$ cat config.mk
export PLATFORM = ihp-sg13g2
export DESIGN_NAME = smp_snoop_bus_ctrl
export DESIGN_NICKNAME = d
export VERILOG_FILES = /design/src/rtl/smp_snoop_bus_ctrl.sv
export SDC_FILE = /design/constraint.sdc
export NUM_CORES = 1
export LEC_CHECK = 0
export BUFFER_PORTS_ARGS = -buffer_cell sg13g2_buf_2
export CAP_MARGIN = 20
export CORE_MARGIN = 20
export CORE_UTILIZATION = 50
export CTS_BUF_LIST = sg13g2_buf_8
export DETAILED_ROUTE_END_ITERATION = 6
export GPL_TIMING_DRIVEN = 1
export PLACE_DENSITY = 0.93
export SETUP_SLACK_MARGIN = 0.1
export SYNTH_ARGS = -nofsm -noshare
export SYNTH_HDL_FRONTEND = slang
export SYNTH_SLANG_ARGS = --single-unit
export TNS_END_PERCENT = 10
$ cat constraint.sdc
create_clock -name clk -period 1.61 [get_ports clk]
set_clock_uncertainty 0.05 [all_clocks]
set_input_delay 0.161 -clock clk [delete_from_list [all_inputs] [get_ports clk]]
set_output_delay 0.161 -clock clk [all_outputs]
set_load 0.01 [all_outputs]
$ cat src/rtl/smp_snoop_bus_ctrl.sv
// Shared-bus MSI snoop controller for NUM_CORES private caches: round-robin arbitration,
// snoop broadcast, then either an owner flush or a memory fetch, ending in a done pulse.
module smp_snoop_bus_ctrl #(
  parameter int unsigned NUM_CORES = 4,
  parameter int unsigned ADDR_W    = 16,
  parameter int unsigned DATA_W    = 16,
  parameter int unsigned IDX_W     = $clog2(NUM_CORES)
) (
  input  logic                          clk,
  input  logic                          rst,
  input  logic [NUM_CORES-1:0]          req,
  input  logic [2*NUM_CORES-1:0]        req_op,
  input  logic [NUM_CORES*ADDR_W-1:0]   req_addr,
  output logic [NUM_CORES-1:0]          grant,
  output logic [NUM_CORES-1:0]          done,
  output logic [DATA_W-1:0]             rd_data,
  output logic                          snoop_valid,
  output logic [1:0]                    snoop_op,
  output logic [ADDR_W-1:0]             snoop_addr,
  output logic [IDX_W-1:0]              snoop_src,
  input  logic [NUM_CORES-1:0]          snoop_hit_mod,
  input  logic [NUM_CORES*DATA_W-1:0]   snoop_data,
  output logic                          mem_req,
  output logic                          mem_we,
  output logic [ADDR_W-1:0]             mem_addr,
  output logic [DATA_W-1:0]             mem_wdata,
  input  logic                          mem_rdy,
  input  logic [DATA_W-1:0]             mem_rdata,
  output logic                          err_multi_owner
);

  localparam int unsigned CW = IDX_W + 1;

  localparam logic [1:0] OP_READ_MISS  = 2'b00;
  localparam logic [1:0] OP_WRITE_MISS = 2'b01;
  localparam logic [1:0] OP_INVALIDATE = 2'b10;
  localparam logic [1:0] OP_RESERVED   = 2'b11;

  typedef enum logic [2:0] {
    S_IDLE,
    S_SNOOP,
    S_FLUSH,
    S_MEM_RD,
    S_DONE
  } state_t;

  state_t              state;
  state_t              state_d;

  logic [IDX_W-1:0]    ptr;
  logic [IDX_W-1:0]    win;
  logic [1:0]          op;
  logic [ADDR_W-1:0]   addr;

  logic                arb_found;
  logic [IDX_W-1:0]    arb_idx;
  logic [1:0]          arb_op;
  logic [ADDR_W-1:0]   arb_addr;
  logic [CW-1:0]       cand;

  logic [NUM_CORES-1:0] hits;
  logic                 hit_any;
  logic                 hit_multi;
  logic [DATA_W-1:0]    hit_data;

  // Round-robin pick: first requesting core at or after ptr, wrapping.
  always_comb begin : arbiter
    arb_found = 1'b0;
    arb_idx   = '0;
    arb_op    = '0;
    arb_addr  = '0;
    cand      = '0;
    for (int i = 0; i < int'(NUM_CORES); i++) begin
      cand = CW'(ptr) + CW'(i);
      if (cand >= CW'(NUM_CORES)) begin
        cand = cand - CW'(NUM_CORES);
      end
      if (!arb_found && req[cand[IDX_W-1:0]]) begin
        arb_found = 1'b1;
        arb_idx   = cand[IDX_W-1:0];
        arb_op    = req_op[int'(cand)*2 +: 2];
        arb_addr  = req_addr[int'(cand)*int'(ADDR_W) +: ADDR_W];
      end
    end
  end

  // Modified-owner resolution; the requester's own reply is ignored, lowest index wins.
  always_comb begin : snoop_resolve
    hits      = snoop_hit_mod & ~(NUM_CORES'(1) << win);
    hit_any   = |hits;
    hit_multi = |(hits & (hits - NUM_CORES'(1)));
    hit_data  = '0;
    for (int i = int'(NUM_CORES) - 1; i >= 0; i--) begin
      if (hits[i]) begin
        hit_data = snoop_data[i*int'(DATA_W) +: DATA_W];
      end
    end
  end

  always_comb begin : next_state
    state_d = state;
    unique case (state)
      S_IDLE: begin
        if (arb_found) begin
          state_d = (arb_op == OP_RESERVED) ? S_DONE : S_SNOOP;
        end
      end
      S_SNOOP: begin
        if (op == OP_INVALIDATE) begin
          state_d = S_DONE;
        end else if (hit_any) begin
          state_d = S_FLUSH;
        end else begin
          state_d = S_MEM_RD;
        end
      end
      S_FLUSH: begin
        if (mem_rdy) begin
          state_d = S_DONE;
        end
      end
      S_MEM_RD: begin
        if (mem_rdy) begin
          state_d = S_DONE;
        end
      end
      S_DONE: begin
        state_d = S_IDLE;
      end
      default: begin
        state_d = S_IDLE;
      end
    endcase
  end

  always_ff @(posedge clk) begin : state_reg
    if (rst) begin
      state <= S_IDLE;
    end else begin
      state <= state_d;
    end
  end

  // Transaction latches, bus-side outputs and the completion bookkeeping.
  always_ff @(posedge clk) begin : datapath
    if (rst) begin
      ptr             <= '0;
      win             <= '0;
      op              <= '0;
      addr            <= '0;
      grant           <= '0;
      rd_data         <= '0;
      mem_req         <= 1'b0;
      mem_we          <= 1'b0;
      mem_addr        <= '0;
      mem_wdata       <= '0;
      err_multi_owner <= 1'b0;
    end else begin
      mem_req <= (state_d == S_FLUSH) || (state_d == S_MEM_RD);
      mem_we  <= (state_d == S_FLUSH);
      unique case (state)
        S_IDLE: begin
          if (arb_found) begin
            win   <= arb_idx;
            op    <= arb_op;
            addr  <= arb_addr;
            grant <= NUM_CORES'(1) << arb_idx;
          end
        end
        S_SNOOP: begin
          mem_addr <= addr;
          if (op != OP_INVALIDATE && hit_any) begin
            mem_wdata <= hit_data;
          end
          if (hit_multi) begin
            err_multi_owner <= 1'b1;
          end
        end
        S_FLUSH: begin
          if (mem_rdy) begin
            rd_data <= mem_wdata;
          end
        end
        S_MEM_RD: begin
          if (mem_rdy) begin
            rd_data <= mem_rdata;
          end
        end
        S_DONE: begin
          grant <= '0;
          ptr   <= (win == IDX_W'(NUM_CORES - 1)) ? '0 : win + IDX_W'(1);
        end
        default: begin
          grant <= '0;
        end
      endcase
    end
  end

  assign done        = (state == S_DONE) ? grant : '0;
  assign snoop_valid = (state == S_SNOOP);
  assign snoop_op    = op;
  assign snoop_addr  = addr;
  assign snoop_src   = win;

endmodule

# Word level (Yosys, flattened, before mapping)
# Index checks and enable logic that the tools add are counted.
# totals
ff_bits,80
elab_cells,120
output_inout_bits,80
inputBits,163
# classes
n_shift,10
n_reduce_logical,19
n_mux,45
bitwise_logic,4
order_cmp,8
eq_ne,13
add_sub_neg,9
# op_table
cell,n
$shiftx A64 B8 Y16,4
$mux W16,10
$pmux W16 S2,1
$shiftx A8 B5 Y2,4
$mux W3,8
$mux W2,9
$eq A3 B2 Y1 const B,4
$lt A2 B3 Y1 const B,4
$ge A3 B3 Y1 const B,3
$mux W1,9
$pmux W3 S3,1
$sub A3 B3 Y3 const B,3
$and A4 B4 Y4,2
$bmux W1 S2,4
$mux W4,2
$ne A2 B2 Y1 const B,4
$pmux W4 S2,1
$reduce_and A2 Y1,4
$reduce_or A4 Y1,2
$shl A1 B2 Y4 const A,2
$add A2 B2 Y3 const B,2
$eq A2 B2 Y1 const B,3
$logic_and A1 B1 Y1,4
$not A4 Y4,1
other kinds (15),17

# Logic depth before layout (Yosys ltp)
# Gate-level depths: netlist of the first run.
# logic_depth
depth_word,20
ltp_mapped,10
depth_no_buf,7

# Worst setup path after synthesis of the first run
# OpenSTA, ideal clock, no wires.
# synth_timing
kind,reg-to-reg
startpoint,"reg win[0], in the netlist snoop_src[0]"
endpoint,reg mem_wdata[10]
setup_time_ps,126
synth_period_minus_slack_ps,1255
path_stages_with_launch,11
slack_ps,355
t_required_ps,1434
arrival_ps,1079
path_buffers,4
path_cell_list,dfrbpq_1 > buf_2 > buf_2 > nand2_1 > and3_1 > buf_4 > buf_2 > a22oi_1 > a221oi_1 > nand2_1 > a21oi_1
# synth_between
elab_chain_cells,7
elab_cells_between_ends,10
classes_between,shift (1); mux (4); bitwise (2); reduce/logical (3)
# synth_lines
item,line,text
from (decl),51,logic [IDX_W-1:0] win;
from (signal assigned),164,win <= arb_idx;
$shl A1 B2 Y4 *,89,hits = snoop_hit_mod & ~(NUM_CORES'(1) << win);
$not A4 Y4 *,89,
$and A4 B4 Y4 *,89,
$mux W16 (4 in series),94,if (hits[i]) begin
to (signal assigned),173,mem_wdata <= hit_data;
to (decl),26,"output logic [DATA_W-1:0] mem_wdata,"
# Every way passes the cells marked *; elsewhere a longest branch is shown, timed or not.
# A chain may end at the register's enable or synchronous reset.

# Final worst setup path of the first run
# layout_timing
startpoint,"reg win[1], in the netlist snoop_src[1]"
endpoint,reg mem_wdata[12]
# The elaborated chain is that of the path after synthesis.

==> results of run 1 <==
metrics by stage:
stage | instances | power [mW]
floorplan | 787 | 5.46
global placement | 1047 | 6.40
detailed placement | 1047 | 6.47
finish | 1078 | 7.84
global route | 1078 | 8.23
CTS | 1066 | 7.76
kinds of logic after synthesis:
family / share of synthesized area
AO/OA/AOI/OAI: 0.272
buffers and inverters: 0.103
flip-flops: 0.389
multiplexers: 0.00730
other: 0.000730
AND/OR/NAND/NOR: 0.228
power groups by stage:
stage               Sequential, mW  Combinational [mW]  Clock, mW
floorplan                     3.58                1.88          0
global placement              3.58                2.82          0
detailed placement            3.59                2.88          0
CTS                           3.57                2.90       1.29
global route                  3.61                3.26       1.36
finish                        3.57                3.00       1.27
worst max-delay path, stage by stage (launching register included):
cell and delay [ns]:
sg13g2_dfrbpq_1 0.25, sg13g2_buf_1 0.17, sg13g2_inv_1 0.10, sg13g2_a21o_2 0.21, sg13g2_buf_2 0.15, sg13g2_a221oi_1 0.22, sg13g2_nand2_1 0.11, sg13g2_a21oi_1 0.08
placed cells by master, fill, tap and decap left out, types with 26 or more instances in the layout:
| cell type | n |
|---|---|
| sg13g2_nor2_1 | 51 |
| sg13g2_a21oi_1 | 80 |
| sg13g2_nand2b_1 | 27 |
| sg13g2_a22oi_1 | 34 |
| sg13g2_buf_1 | 79 |
| sg13g2_buf_2 | 257 |
| sg13g2_o21ai_1 | 34 |
| sg13g2_tiehi | 79 |
| sg13g2_and2_1 | 26 |
| sg13g2_nand2_1 | 78 |
| sg13g2_a221oi_1 | 72 |
| sg13g2_dfrbpq_1 | 78 |
| sg13g2_inv_1 | 61 |
final cells by class:
| type | count | area, sq um |
|---|---|---|
| clock buffer | 17 | 401 |
| clock inverter | 1 | 5.44 |
| fill | 965 | 5950 |
| inverter | 61 | 334 |
| multi-input combinational | 503 | 5060 |
| sequential | 79 | 3870 |
| tie | 79 | 573 |
| timing repair buffer | 338 | 2940 |
per-layer routing:
layer	share of wire	GRT usage
Metal2	0.52	0.287
Metal3	0.44	0.171
Metal4	0.047	0
Metal5	0	0
cells in the mapped netlist, drive strengths merged:
cell,n
a21o,17
a21oi,83
a221oi,72
a22oi,34
and2,26
and3,7
and4,2
buf,65
dfrbpq,79
inv,61
mux2,4
nand2,80
nand2b,27
nand3,10
nand3b,8
nand4,1
nor2,51
nor2b,9
nor3,12
nor4,2
o21ai,34
or2,8
or3,10
or4,6
tiehi,1
path summary, 6_finish.rpt:
kind	start	end	cells past startpoint
hold / removal	rst	mem_addr[14]	2
hold reg to reg	mem_addr[9]	mem_addr[9]	2
setup / recovery	snoop_src[1]	mem_wdata[12]	7
setup reg to reg	snoop_src[1]	mem_wdata[12]	7
timing repair:
action	4_1_cts	5_1_grt
gates cloned	0	0
hold buffers	0	0
setup buffers	1	12
resized for setup	1	11
pin swaps	0	5
setup endpoints to repair	1	32
==> results.txt, run 1 <==
* First-pass GRT wire length: 41.5 mm
- The number of global-route vias before repair is 6123.
* Antenna violation net count after detailed routing: 0
- Post-detailed-route wirelength per cell: 26.2 um
* Syn_area_per_cell: 14.0 sq um
- Initial antenna violation count: 0
- Routed vias/inst: 5.98
- R2R Setup Slk: 0.16 ns
* Internal portion of total power: 5.38 mW
- Global router's overall resource usage: 0.111
- CTS tree: done
- Wire length on Metal3: 12.3 mm
- STA puts the critical path data arrival time at 1.50 ns.
- sg13g2_dfrbpq_1 takes more of the synthesized area than any other cell.
* Instance count of the mapped netlist: 709
* Net count, final: 1242
* Number of tap cells added at floorplan: 0
- After synthesis the netlist holds a flip-flop and latch count of 79.
* Worst slew margin relative to its limit: 0.833
* Number of inserted diodes: 0
* Max capacitance violation total: 0
* Required time of the critical path: 1.66 ns
* Final setup fails: 0
- The cell area that synthesis handed to floorplanning was 9950 sq um.
* Failing checks: fanout limit
* Ratio of cells with drive above 1 in the final layout: 0.266
* Half-perimeter wire length after placement: 23.8 mm
- Of the total power, the share spent switching nets is 0.314.
* Library cells used by synthesis: 33
- The region available for standard cell placement spans 19100 sq um.
- Drt drc: 0
- Switch Pwr: 2.46 mW
- Tmin final: 1.45 ns
* Static leakage: 448 nW
- The root buffer cell chosen for the clock tree is sg13g2_buf_8.
- The clock net in this run drives a total of 79 sinks.
- First-iteration detailed-routing DRC count: 426
- Unrepaired setup endpoints after global routing: true
- For this run, the register share of the synthesized area comes to 0.389.
- Of the total power, combinational logic draws 0.383.
- 243 I/O pins were placed.
- Part of the power in the clock network: 0.162
- In this run the horizontal extent of the chip is 181 um.
- CTS H-Tree Depth: 4
- After global routing the overflow that remains totals 0.
- Highest Clock Rate: 688 MHz
* Wire length on Metal4: 1.33 mm
- Die Height: 181 um
- Input/output buffers: 242
* Cell types occupying the most area after synthesis: sg13g2_dfrbpq_1, sg13g2_a221oi_1, sg13g2_a21oi_1, sg13g2_nand2_1, sg13g2_nor2_1
- Setup Slack @ Placement: 0.113 ns
- The share of total power dissipated in sequential elements is 0.455.
* Yosys warns: 1
- Dividing total power by cell area gives a power density of 594 nW/um^2.
* Maximum number of pins on one net before global-route repair: 17
- Post-route design area: 13200 sq um
- In this run the worst path has a maximum fanout of 8.
- First-pass detailed-route iteration total: 4
- Of the post-synthesis cell area, the dominant cell type holds 0.389.
- Accumulated negative setup slack: 0 ns
- Fin crit share: 0.902
- Routability congestion estimate: 0.614
- The floorplan has 36 rows.
- The final-report hold violation count is 0.
- Number of max-slew violations in the final report: 0
- VDD sags by at most 11.6 mV.
* Minimum setup slack in the final design: 0.157 ns
- Hold is met by 0.0616 ns.
- Counting along the longest clock path gives a buffer depth of 2.
- Status: finished with violations
- Clock-pin slew was measured on the worst setup and hold paths at 0.03 ns.
- Measured on the finished design, the core utilization comes to 0.689.
- Detailed-route via count: 6443
- Number of CTS-inserted buffers: 17
- Routed length on Metal2: 14.6 mm
- Once placement finished, the instance area stood at 12700 sq um.
* Initial standard-cell utilization of the core: 0.520
- The number of max-fanout violations in the final report came to 1.
- The worst setup path is of the flip-flop to flip-flop kind.
- The clock reaches the later pin of the worst-skew pair after 0.23 ns.
* Slew at the pin closest to its max-slew limit: 0.419 ns
- Kind of end point of the critical path: flip-flop
- Routed Wire Length: 28.2 mm
- Die footprint: 32800 sq um
- Area overhead of the layout relative to synthesis: 32.6%
* Worst Hold Class: primary input to flip-flop
* Type of element launching the critical path: flip-flop
Note: power is estimated with default switching activity, not from simulation.
==> run 2: changes to the inputs <==
--- a/config.mk
+++ b/config.mk
@@ -11,7 +11,7 @@
 export CORE_UTILIZATION = 50
 export CTS_BUF_LIST = sg13g2_buf_8
 export DETAILED_ROUTE_END_ITERATION = 6
-export GPL_TIMING_DRIVEN = 1
+export GPL_TIMING_DRIVEN = 0
 export PLACE_DENSITY = 0.93
 export SETUP_SLACK_MARGIN = 0.1
 export SYNTH_ARGS = -nofsm -noshare
==> constraint.sdc (replaced) <==
create_clock -name clk -period 1.61 [get_ports clk]
set_clock_uncertainty 0.05 [all_clocks]
set_input_delay 0.161 -clock clk [delete_from_list [all_inputs] [get_ports clk]]
set_output_delay 0.161 -clock clk [all_outputs]
set_load 0.005 [all_outputs]
==> results.txt, run 2 (synthesis gave the netlist of run 1 again) <==
* Global router's overall resource usage: 0.129
- The final-report hold violation count was 0.
* Sequential Power Share: 0.418
* Worst Hold Class: primary input to flip-flop
- The detailed router finished its first iteration with 658 violations.
- Fin crit share: 1.04
* Sink Count: 79
- IR analysis of the VDD net gives a maximum drop of 8.71 mV.
* Worst slew margin relative to its limit: 0.868
- Drt drc: 0
- Wire segments on Metal4 add up to 2.68 mm in the final route.
* Wire length on Metal3: 13.8 mm
- Max-cap violations in this run came to 0.
* CTS tree: done
- Post-route design area: 14200 sq um
- Maximum fanout count along the critical path: 8
* Setup CP Type: flip-flop to flip-flop
- Initial standard-cell utilization of the core: 0.520
- Dividing the detail-routed wire length by the instance count gives 30.1 um.
- Ratio of cells with drive above 1 in the final layout: 0.316
* Placed instance area: 13000 sq um
- Once detail routing completed, the nets flagged for antenna violations numbered 0.
- The die covers 32800 sq um.
- Of the total power, the share spent switching nets is 0.316.
- Library cell used as clock root buffer: sg13g2_buf_8
- The HPWL after detailed placement is 26.3 mm.
- The internal power of the cells totals 5.85 mW.
- Min-delay src: req_addr[37]
- The share of total power dissipated in combinational logic is 0.433.
- For this design the total switching power over the nets is 2.70 mW.
- Unrepaired setup endpoints after global routing: true
- Setup slack on the critical path of the routed design comes to -0.0581 ns.
- STA puts the critical path data required time at 1.66 ns.
- The floorplan step set the die height to 181 um.
* Clock latency at the later pin of the worst-skew pair: 0.23 ns
- Setup violations remaining at the end of the flow were counted as 3.
* Number of inserted diodes: 0
- Number of tap cells added at floorplan: 0
* Hold Buf Count CTS: 0
* Number of CTS-inserted buffers: 17
- Startpoint of the worst-slack reg-to-reg timing path: ptr[0]
* Commonest non-fill, non-tap cell in the layout: sg13g2_buf_2
- For this block, the via count after detailed routing is 7086.
* Max-fanout violation count: 1
- STA classifies the critical path endpoint as a flip-flop.
- The completed layout was analyzed and its total power is 8.55 mW.
- Std cell rows: 36
- Tracing the worst setup path back leads to its startpoint at ptr[0].
* Most frequent cells in the layout: sg13g2_buf_2, sg13g2_tiehi, sg13g2_a21oi_1, sg13g2_dfrbpq_1, sg13g2_nand2_1
* Initial antenna violation count: 0
- The final reports fail on fanout limit, setup timing.
* Area overhead of the layout relative to synthesis: 42.3%
- Input/output buffers: 237
* Slew at the pin closest to its max-slew limit: 0.330 ns
- Number of max-slew violations in the final report: 0
- At the worst endpoint, the arrival time is 1.72 ns.
* Overall overflow remaining after global route: 0
* Routed Wire Length: 33.5 mm
- The tightest hold path in the finished design has a slack of 0.117 ns.
* Maximum number of pins on one net before global-route repair: 17
* First-pass detailed-route iteration total: 5
- For this design the ratio of total power to cell area is 604 nW/um^2.
- The first global-routing pass estimated 47.7 mm of wire.
- The floorplan step defined a core boundary enclosing 19100 sq um.
- Via count of the first global-routing pass: 6546
* Part of the power in the clock network: 0.149
- Net count, final: 1275
- Pin placement for this block handled 243 I/O pins.
* Highest Clock Rate: 599 MHz
* Clock-pin slew on the worst setup and hold paths: 0.03 ns
* CTS max path bufs: 2
* CTS H-Tree Depth: 4
- Status: finished with violations
- Static leakage: 418 nW
- The congestion estimate from routability-driven global placement came to 0.614.
- Subtracting the final worst setup slack from the clock period gives 1.67 ns.
- After detailed routing, the number of vias per cell comes to 6.38.
- STA classifies the critical path startpoint as a flip-flop.
* Chip Width: 181 um
- The detailed router put a total of 16.9 mm of wire on Metal2.
## run 2: changes by cell type in the layout (fill, tap and decap cells not counted), moves of 2 or more
| cell | delta |
|---|---|
| sg13g2_a21oi_1 | -2 |
| sg13g2_a21oi_2 | +2 |
| sg13g2_buf_1 | -18 |
| sg13g2_buf_16 | +6 |
| sg13g2_buf_2 | +11 |
| sg13g2_buf_4 | +14 |
| sg13g2_buf_8 | +20 |
| sg13g2_dfrbpq_1 | -3 |
| sg13g2_dfrbpq_2 | +3 |
| sg13g2_nand2_1 | -5 |
| sg13g2_nand2_2 | +5 |
| sg13g2_nor3_1 | -2 |
| sg13g2_nor3_2 | +2 |
## run 2: worst max-delay path: stages, from the launching register on
cell and delay [ns]:
sg13g2_dfrbpq_2 0.22, sg13g2_buf_2 0.10, sg13g2_buf_4 0.11, sg13g2_nand4_1 0.19, sg13g2_buf_1 0.11, sg13g2_buf_1 0.07, sg13g2_buf_1 0.07, sg13g2_buf_1 0.07
sg13g2_buf_2 0.09, sg13g2_o21ai_1 0.09, sg13g2_a21oi_1 0.06, sg13g2_o21ai_1 0.17, sg13g2_nor2b_1 0.14
## run 2: power groups by stage
| stage | sequential [mW] | combinational (mW) | clock [mW] |
|---|---|---|---|
| after floorplan | 3.50 | 1.87 | 0 |
| after global placement | 3.56 | 2.85 | 0 |
| after detailed placement | 3.58 | 3.09 | 0 |
| after CTS | 3.56 | 3.37 | 1.27 |
| after global routing | 3.61 | 3.95 | 1.35 |
| final | 3.58 | 3.70 | 1.27 |
## run 2: path summary, 6_finish.rpt
| path | endpoint | slack [ns] | cells after the start |
|---|---|---|---|
| max reg2reg | snoop_addr[13] | -0.06 | 12 |
| min reg2reg | err_multi_owner | 0.24 | 2 |
| min | snoop_addr[5] | 0.12 | 3 |
| max | snoop_addr[13] | -0.06 | 12 |
## run 2: what timing repair did
action | CTS | global route
setup buffers | 15 | 4
endpoints found under the setup margin | 61 | 49
pin swaps | 19 | 20
resized for setup | 67 | 35
## run 2: layout make-up
| type | count | area (sq um) |
|---|---|---|
| clock buffer | 17 | 401 |
| tie | 79 | 573 |
| fill | 869 | 4980 |
| sequential | 79 | 3880 |
| buffer | 65 | 816 |
| multi-input combinational | 503 | 5100 |
| timing repair buffer | 306 | 3040 |
| inverter | 61 | 334 |
| clock inverter | 1 | 5.44 |
## run 2: layer usage
layer	up-vias	share of wire	global-route usage
Metal5	-	0.0019	0
Metal4	11	0.080	0.00451
Metal3	464	0.41	0.189
Metal2	3285	0.50	0.340
Metal1	3326	-	-
## run 2: through the flow
step                      std cells  setup WS, ns  utilization  setup TNS (ns)
final                          1111       -0.0581        0.740          -0.104
after global placement         1024        0.0990        0.662               0
after floorplan                 787         0.368            -               0
after detailed placement       1074        -0.489        0.681           -8.58
after global routing           1111       -0.0682        0.740          -0.260
after CTS                      1107        0.0634        0.725               0
==> run 3: changes to the inputs <==
--- a/config.mk
+++ b/config.mk
@@ -5,6 +5,7 @@
 export SDC_FILE = /design/constraint.sdc
 export NUM_CORES = 1
 export LEC_CHECK = 0
+export ABC_AREA = 1
 export BUFFER_PORTS_ARGS = -buffer_cell sg13g2_buf_2
 export CAP_MARGIN = 20
 export CORE_MARGIN = 20
==> results.txt, run 3 <==
- Number of tap cells added at floorplan: 0
* Clock latency at the later pin of the worst-skew pair: 0.22 ns
- Global router's overall resource usage: 0.130
- The initial utilization of the core area, before any placement, comes to 0.519.
- Global routing finished with a remaining overflow of 0.
- In this run the horizontal extent of the chip is 181 um.
- Top-area cell type share of the netlist area: 0.391
- Post-detailed-route wirelength per cell: 29.4 um
- Summing all non-filler instances in the final layout gives an area of 14400 sq um.
- Input/output buffers: 242
- Number of max-slew violations in the final report: 0
* Die footprint: 32600 sq um
* Setup Slack @ Placement: -0.428 ns
- TritonCTS built the clock tree.
* Core Region: 19100 sq um
* Most frequent cells in the layout: sg13g2_buf_2, sg13g2_o21ai_1, sg13g2_nand2_1, sg13g2_a21oi_1, sg13g2_tiehi
* Routability congestion estimate: 0.563
- Maximum number of pins on one net before global-route repair: 17
- First-pass detailed-route iteration total: 4
- For the pin with the worst max-slew slack, the measured transition is 0.306 ns.
- The analysis attributes to cell leakage a power of 408 nW.
* Clock-pin slew on the worst setup and hold paths: 0.03 ns
- Maximum fanout count along the critical path: 6
- Area overhead of the layout relative to synthesis: 45.2%
- Setup violations remaining at the end of the flow were counted as 0.
* Half-perimeter wire length after placement: 26.8 mm
- Sequential-to-total area share from yosys stat: 0.391
- Counting flops and latches in the post-synthesis netlist gives 79.
- Library cell with the highest instance count after synthesis: sg13g2_a21oi_1
- The count of nets left with antenna violations once routing finished came out at 0.
- Fin crit share: 0.979
- The flow ran to the end, but the final reports show violations.
- The detailed router placed 6951 vias in this run.
- For this run, the top clock speed supported by timing is 634 MHz.
- 0 antenna diodes ended up in the layout.
- Data on the critical path arrives at its endpoint at 1.63 ns.
- The critical path is of the flip-flop to flip-flop type.
* Via count of the first global-routing pass: 6595
- Power density normalized to cell area: 710 nW/um^2
- Routed Wire Length: 33.9 mm
* Net count, final: 1318
- The worst setup path is launched from a flip-flop.
* Cell type with the largest total area after synthesis: sg13g2_dfrbpq_1
* VDD IR-drop max: 9.91 mV
* Placed instance area: 13000 sq um
- Of the cells placed in the final design, the portion with a size suffix greater than 1 is 0.352.
* Worst Hold Class: primary input to flip-flop
- Instance count of the mapped netlist: 742
- Sink Count: 79
- First-pass GRT wire length: 48.0 mm
- Kind of end point of the critical path: flip-flop
- Hold Fails Final Rpt: 0
- For this block, the initial DRC count from the detailed router was 593.
- For this run, the number of Yosys warnings is 1.
* Synth Cell Area: 9890 sq um
* Number of CTS-inserted buffers: 17
- In this run the deepest clock path goes through 2 buffers.
- In the post-synthesis netlist, the biggest area contributors are sg13g2_dfrbpq_1, sg13g2_a21oi_1, sg13g2_o21ai_1, sg13g2_nand2_1, sg13g2_nor2_1.
* Library cells used by synthesis: 34
- The checks that failed: fanout limit.
- CTS placed an instance of sg13g2_buf_8 at the clock tree root.
- Subtracting the final worst setup slack from the clock period gives 1.58 ns.
- List of most frequent post-synthesis cells: sg13g2_a21oi_1, sg13g2_nand2_1, sg13g2_o21ai_1, sg13g2_nor2_1, sg13g2_dfrbpq_1
- Setup repair after global routing could not meet its margin everywhere.
* Most used flip-flop cell after synthesis: sg13g2_dfrbpq_1
- Syn_area_per_cell: 13.3 sq um
* PnR Total Power: 10.2 mW
* Commonest non-fill, non-tap cell in the layout: sg13g2_buf_2
- For this design the top-level I/O count stands at 243.
- Measured against its own limit, the worst slew margin works out to 0.878.
- Max capacitance violation total: 0
- Die Height: 181 um
- Initial antenna violation count: 0
* Routed vias/inst: 6.02
- After floorplanning, the core was divided into 36 placement rows.
* Max-fanout violation count: 1
- After detailed routing, the number of remaining DRC violations is 0.
- After layout, the worst setup slack is 0.0336 ns.
- CTS H-Tree Depth: 4
* Required time of the critical path: 1.66 ns
run 3: cell types whose count changed in the layout (fill, tap and decap cells not counted), sizes merged, moves of 21 or more:
cell    delta
a22oi     -21
nor2      +38
a221oi    -56
nand2     +41
o21ai     +66
a21oi     +23
and2      -24
run 3: area by class of cell:
class	count	area [sq um]
sequential	79	3880
clock inverter	1	5.44
tie	79	573
timing repair buffer	316	3130
inverter	52	330
buffer	50	599
clock buffer	17	401
multi-input combinational	560	5460
fill	863	4700
run 3: layer usage:
layer / wire, um / up-vias / share of wire / GRT usage
Metal1: - / 3325 / - / -
Metal2: 17300 / 3168 / 0.51 / 0.342
Metal3: 13300 / 448 / 0.39 / 0.183
Metal4: 3340 / 10 / 0.098 / 0.0153
Metal5: 53 / - / 0.0016 / 0
run 3: cells by family after synthesis:
logic type                count (synthesis)  share of synthesized area
muxes                                    19                     0.0349
DFF                                      79                      0.391
and+or+nand+nor                         303                      0.256
other                                     1                   0.000734
xor gates and xnor gates                  2                    0.00293
buffers and inverters                   102                     0.0868
AOI/OAI and AO/OA                       236                      0.228
run 3: final timing paths:
check,slack [ns],start,cells past startpoint,end
max,0.03,ptr[0],15,state[0]
min,0.11,mem_rdata[11],3,rd_data[11]
max reg2reg,0.03,ptr[0],15,state[0]
min reg2reg,0.24,mem_addr[7],2,mem_addr[7]
run 3: where the power goes:
| group | switching [mW] | internal (mW) |
|---|---|---|
| clock network | 0.519 | 0.769 |
| registers | 0.333 | 3.58 |
| logic | 2.70 | 2.30 |
| total | 3.56 | 6.64 |
run 3: worst max-delay path, cell delays in order, from the launching register on:
cell             delay [ns]
sg13g2_dfrbpq_2        0.20
sg13g2_buf_16          0.08
sg13g2_buf_16          0.07
sg13g2_buf_16          0.06
sg13g2_xor2_1          0.14
sg13g2_nand2_2         0.08
sg13g2_nand2_2         0.05
sg13g2_nor2b_2         0.05
sg13g2_nand3_1         0.06
sg13g2_nand2_2         0.09
sg13g2_buf_8           0.10
sg13g2_nand2b_2        0.03
sg13g2_nand3_1         0.13
sg13g2_nor2_2          0.16
sg13g2_nor2_2          0.06
sg13g2_nor2_2          0.05
run 3: what timing repair did:
| item | in CTS | in global routing |
|---|---|---|
| endpoints found under the setup margin | 47 | 53 |
| hold buffers | 0 | 0 |
| pin swaps | 15 | 35 |
| resized for setup | 59 | 72 |
| setup buffers | 11 | 15 |
run 3: per-stage QoR:
step / util / setup TNS [ns] / cells / hold WS, ns
finish: 0.753 / 0 / 1154 / 0.110
global route: 0.753 / -0.429 / 1154 / 0.0928
CTS: 0.722 / 0 / 1139 / 0.0937
detailed placement: 0.682 / -7.94 / 1110 / 0.230
global placement: 0.663 / 0 / 1062 / 0.224
floorplan: - / 0 / 820 / 0.219
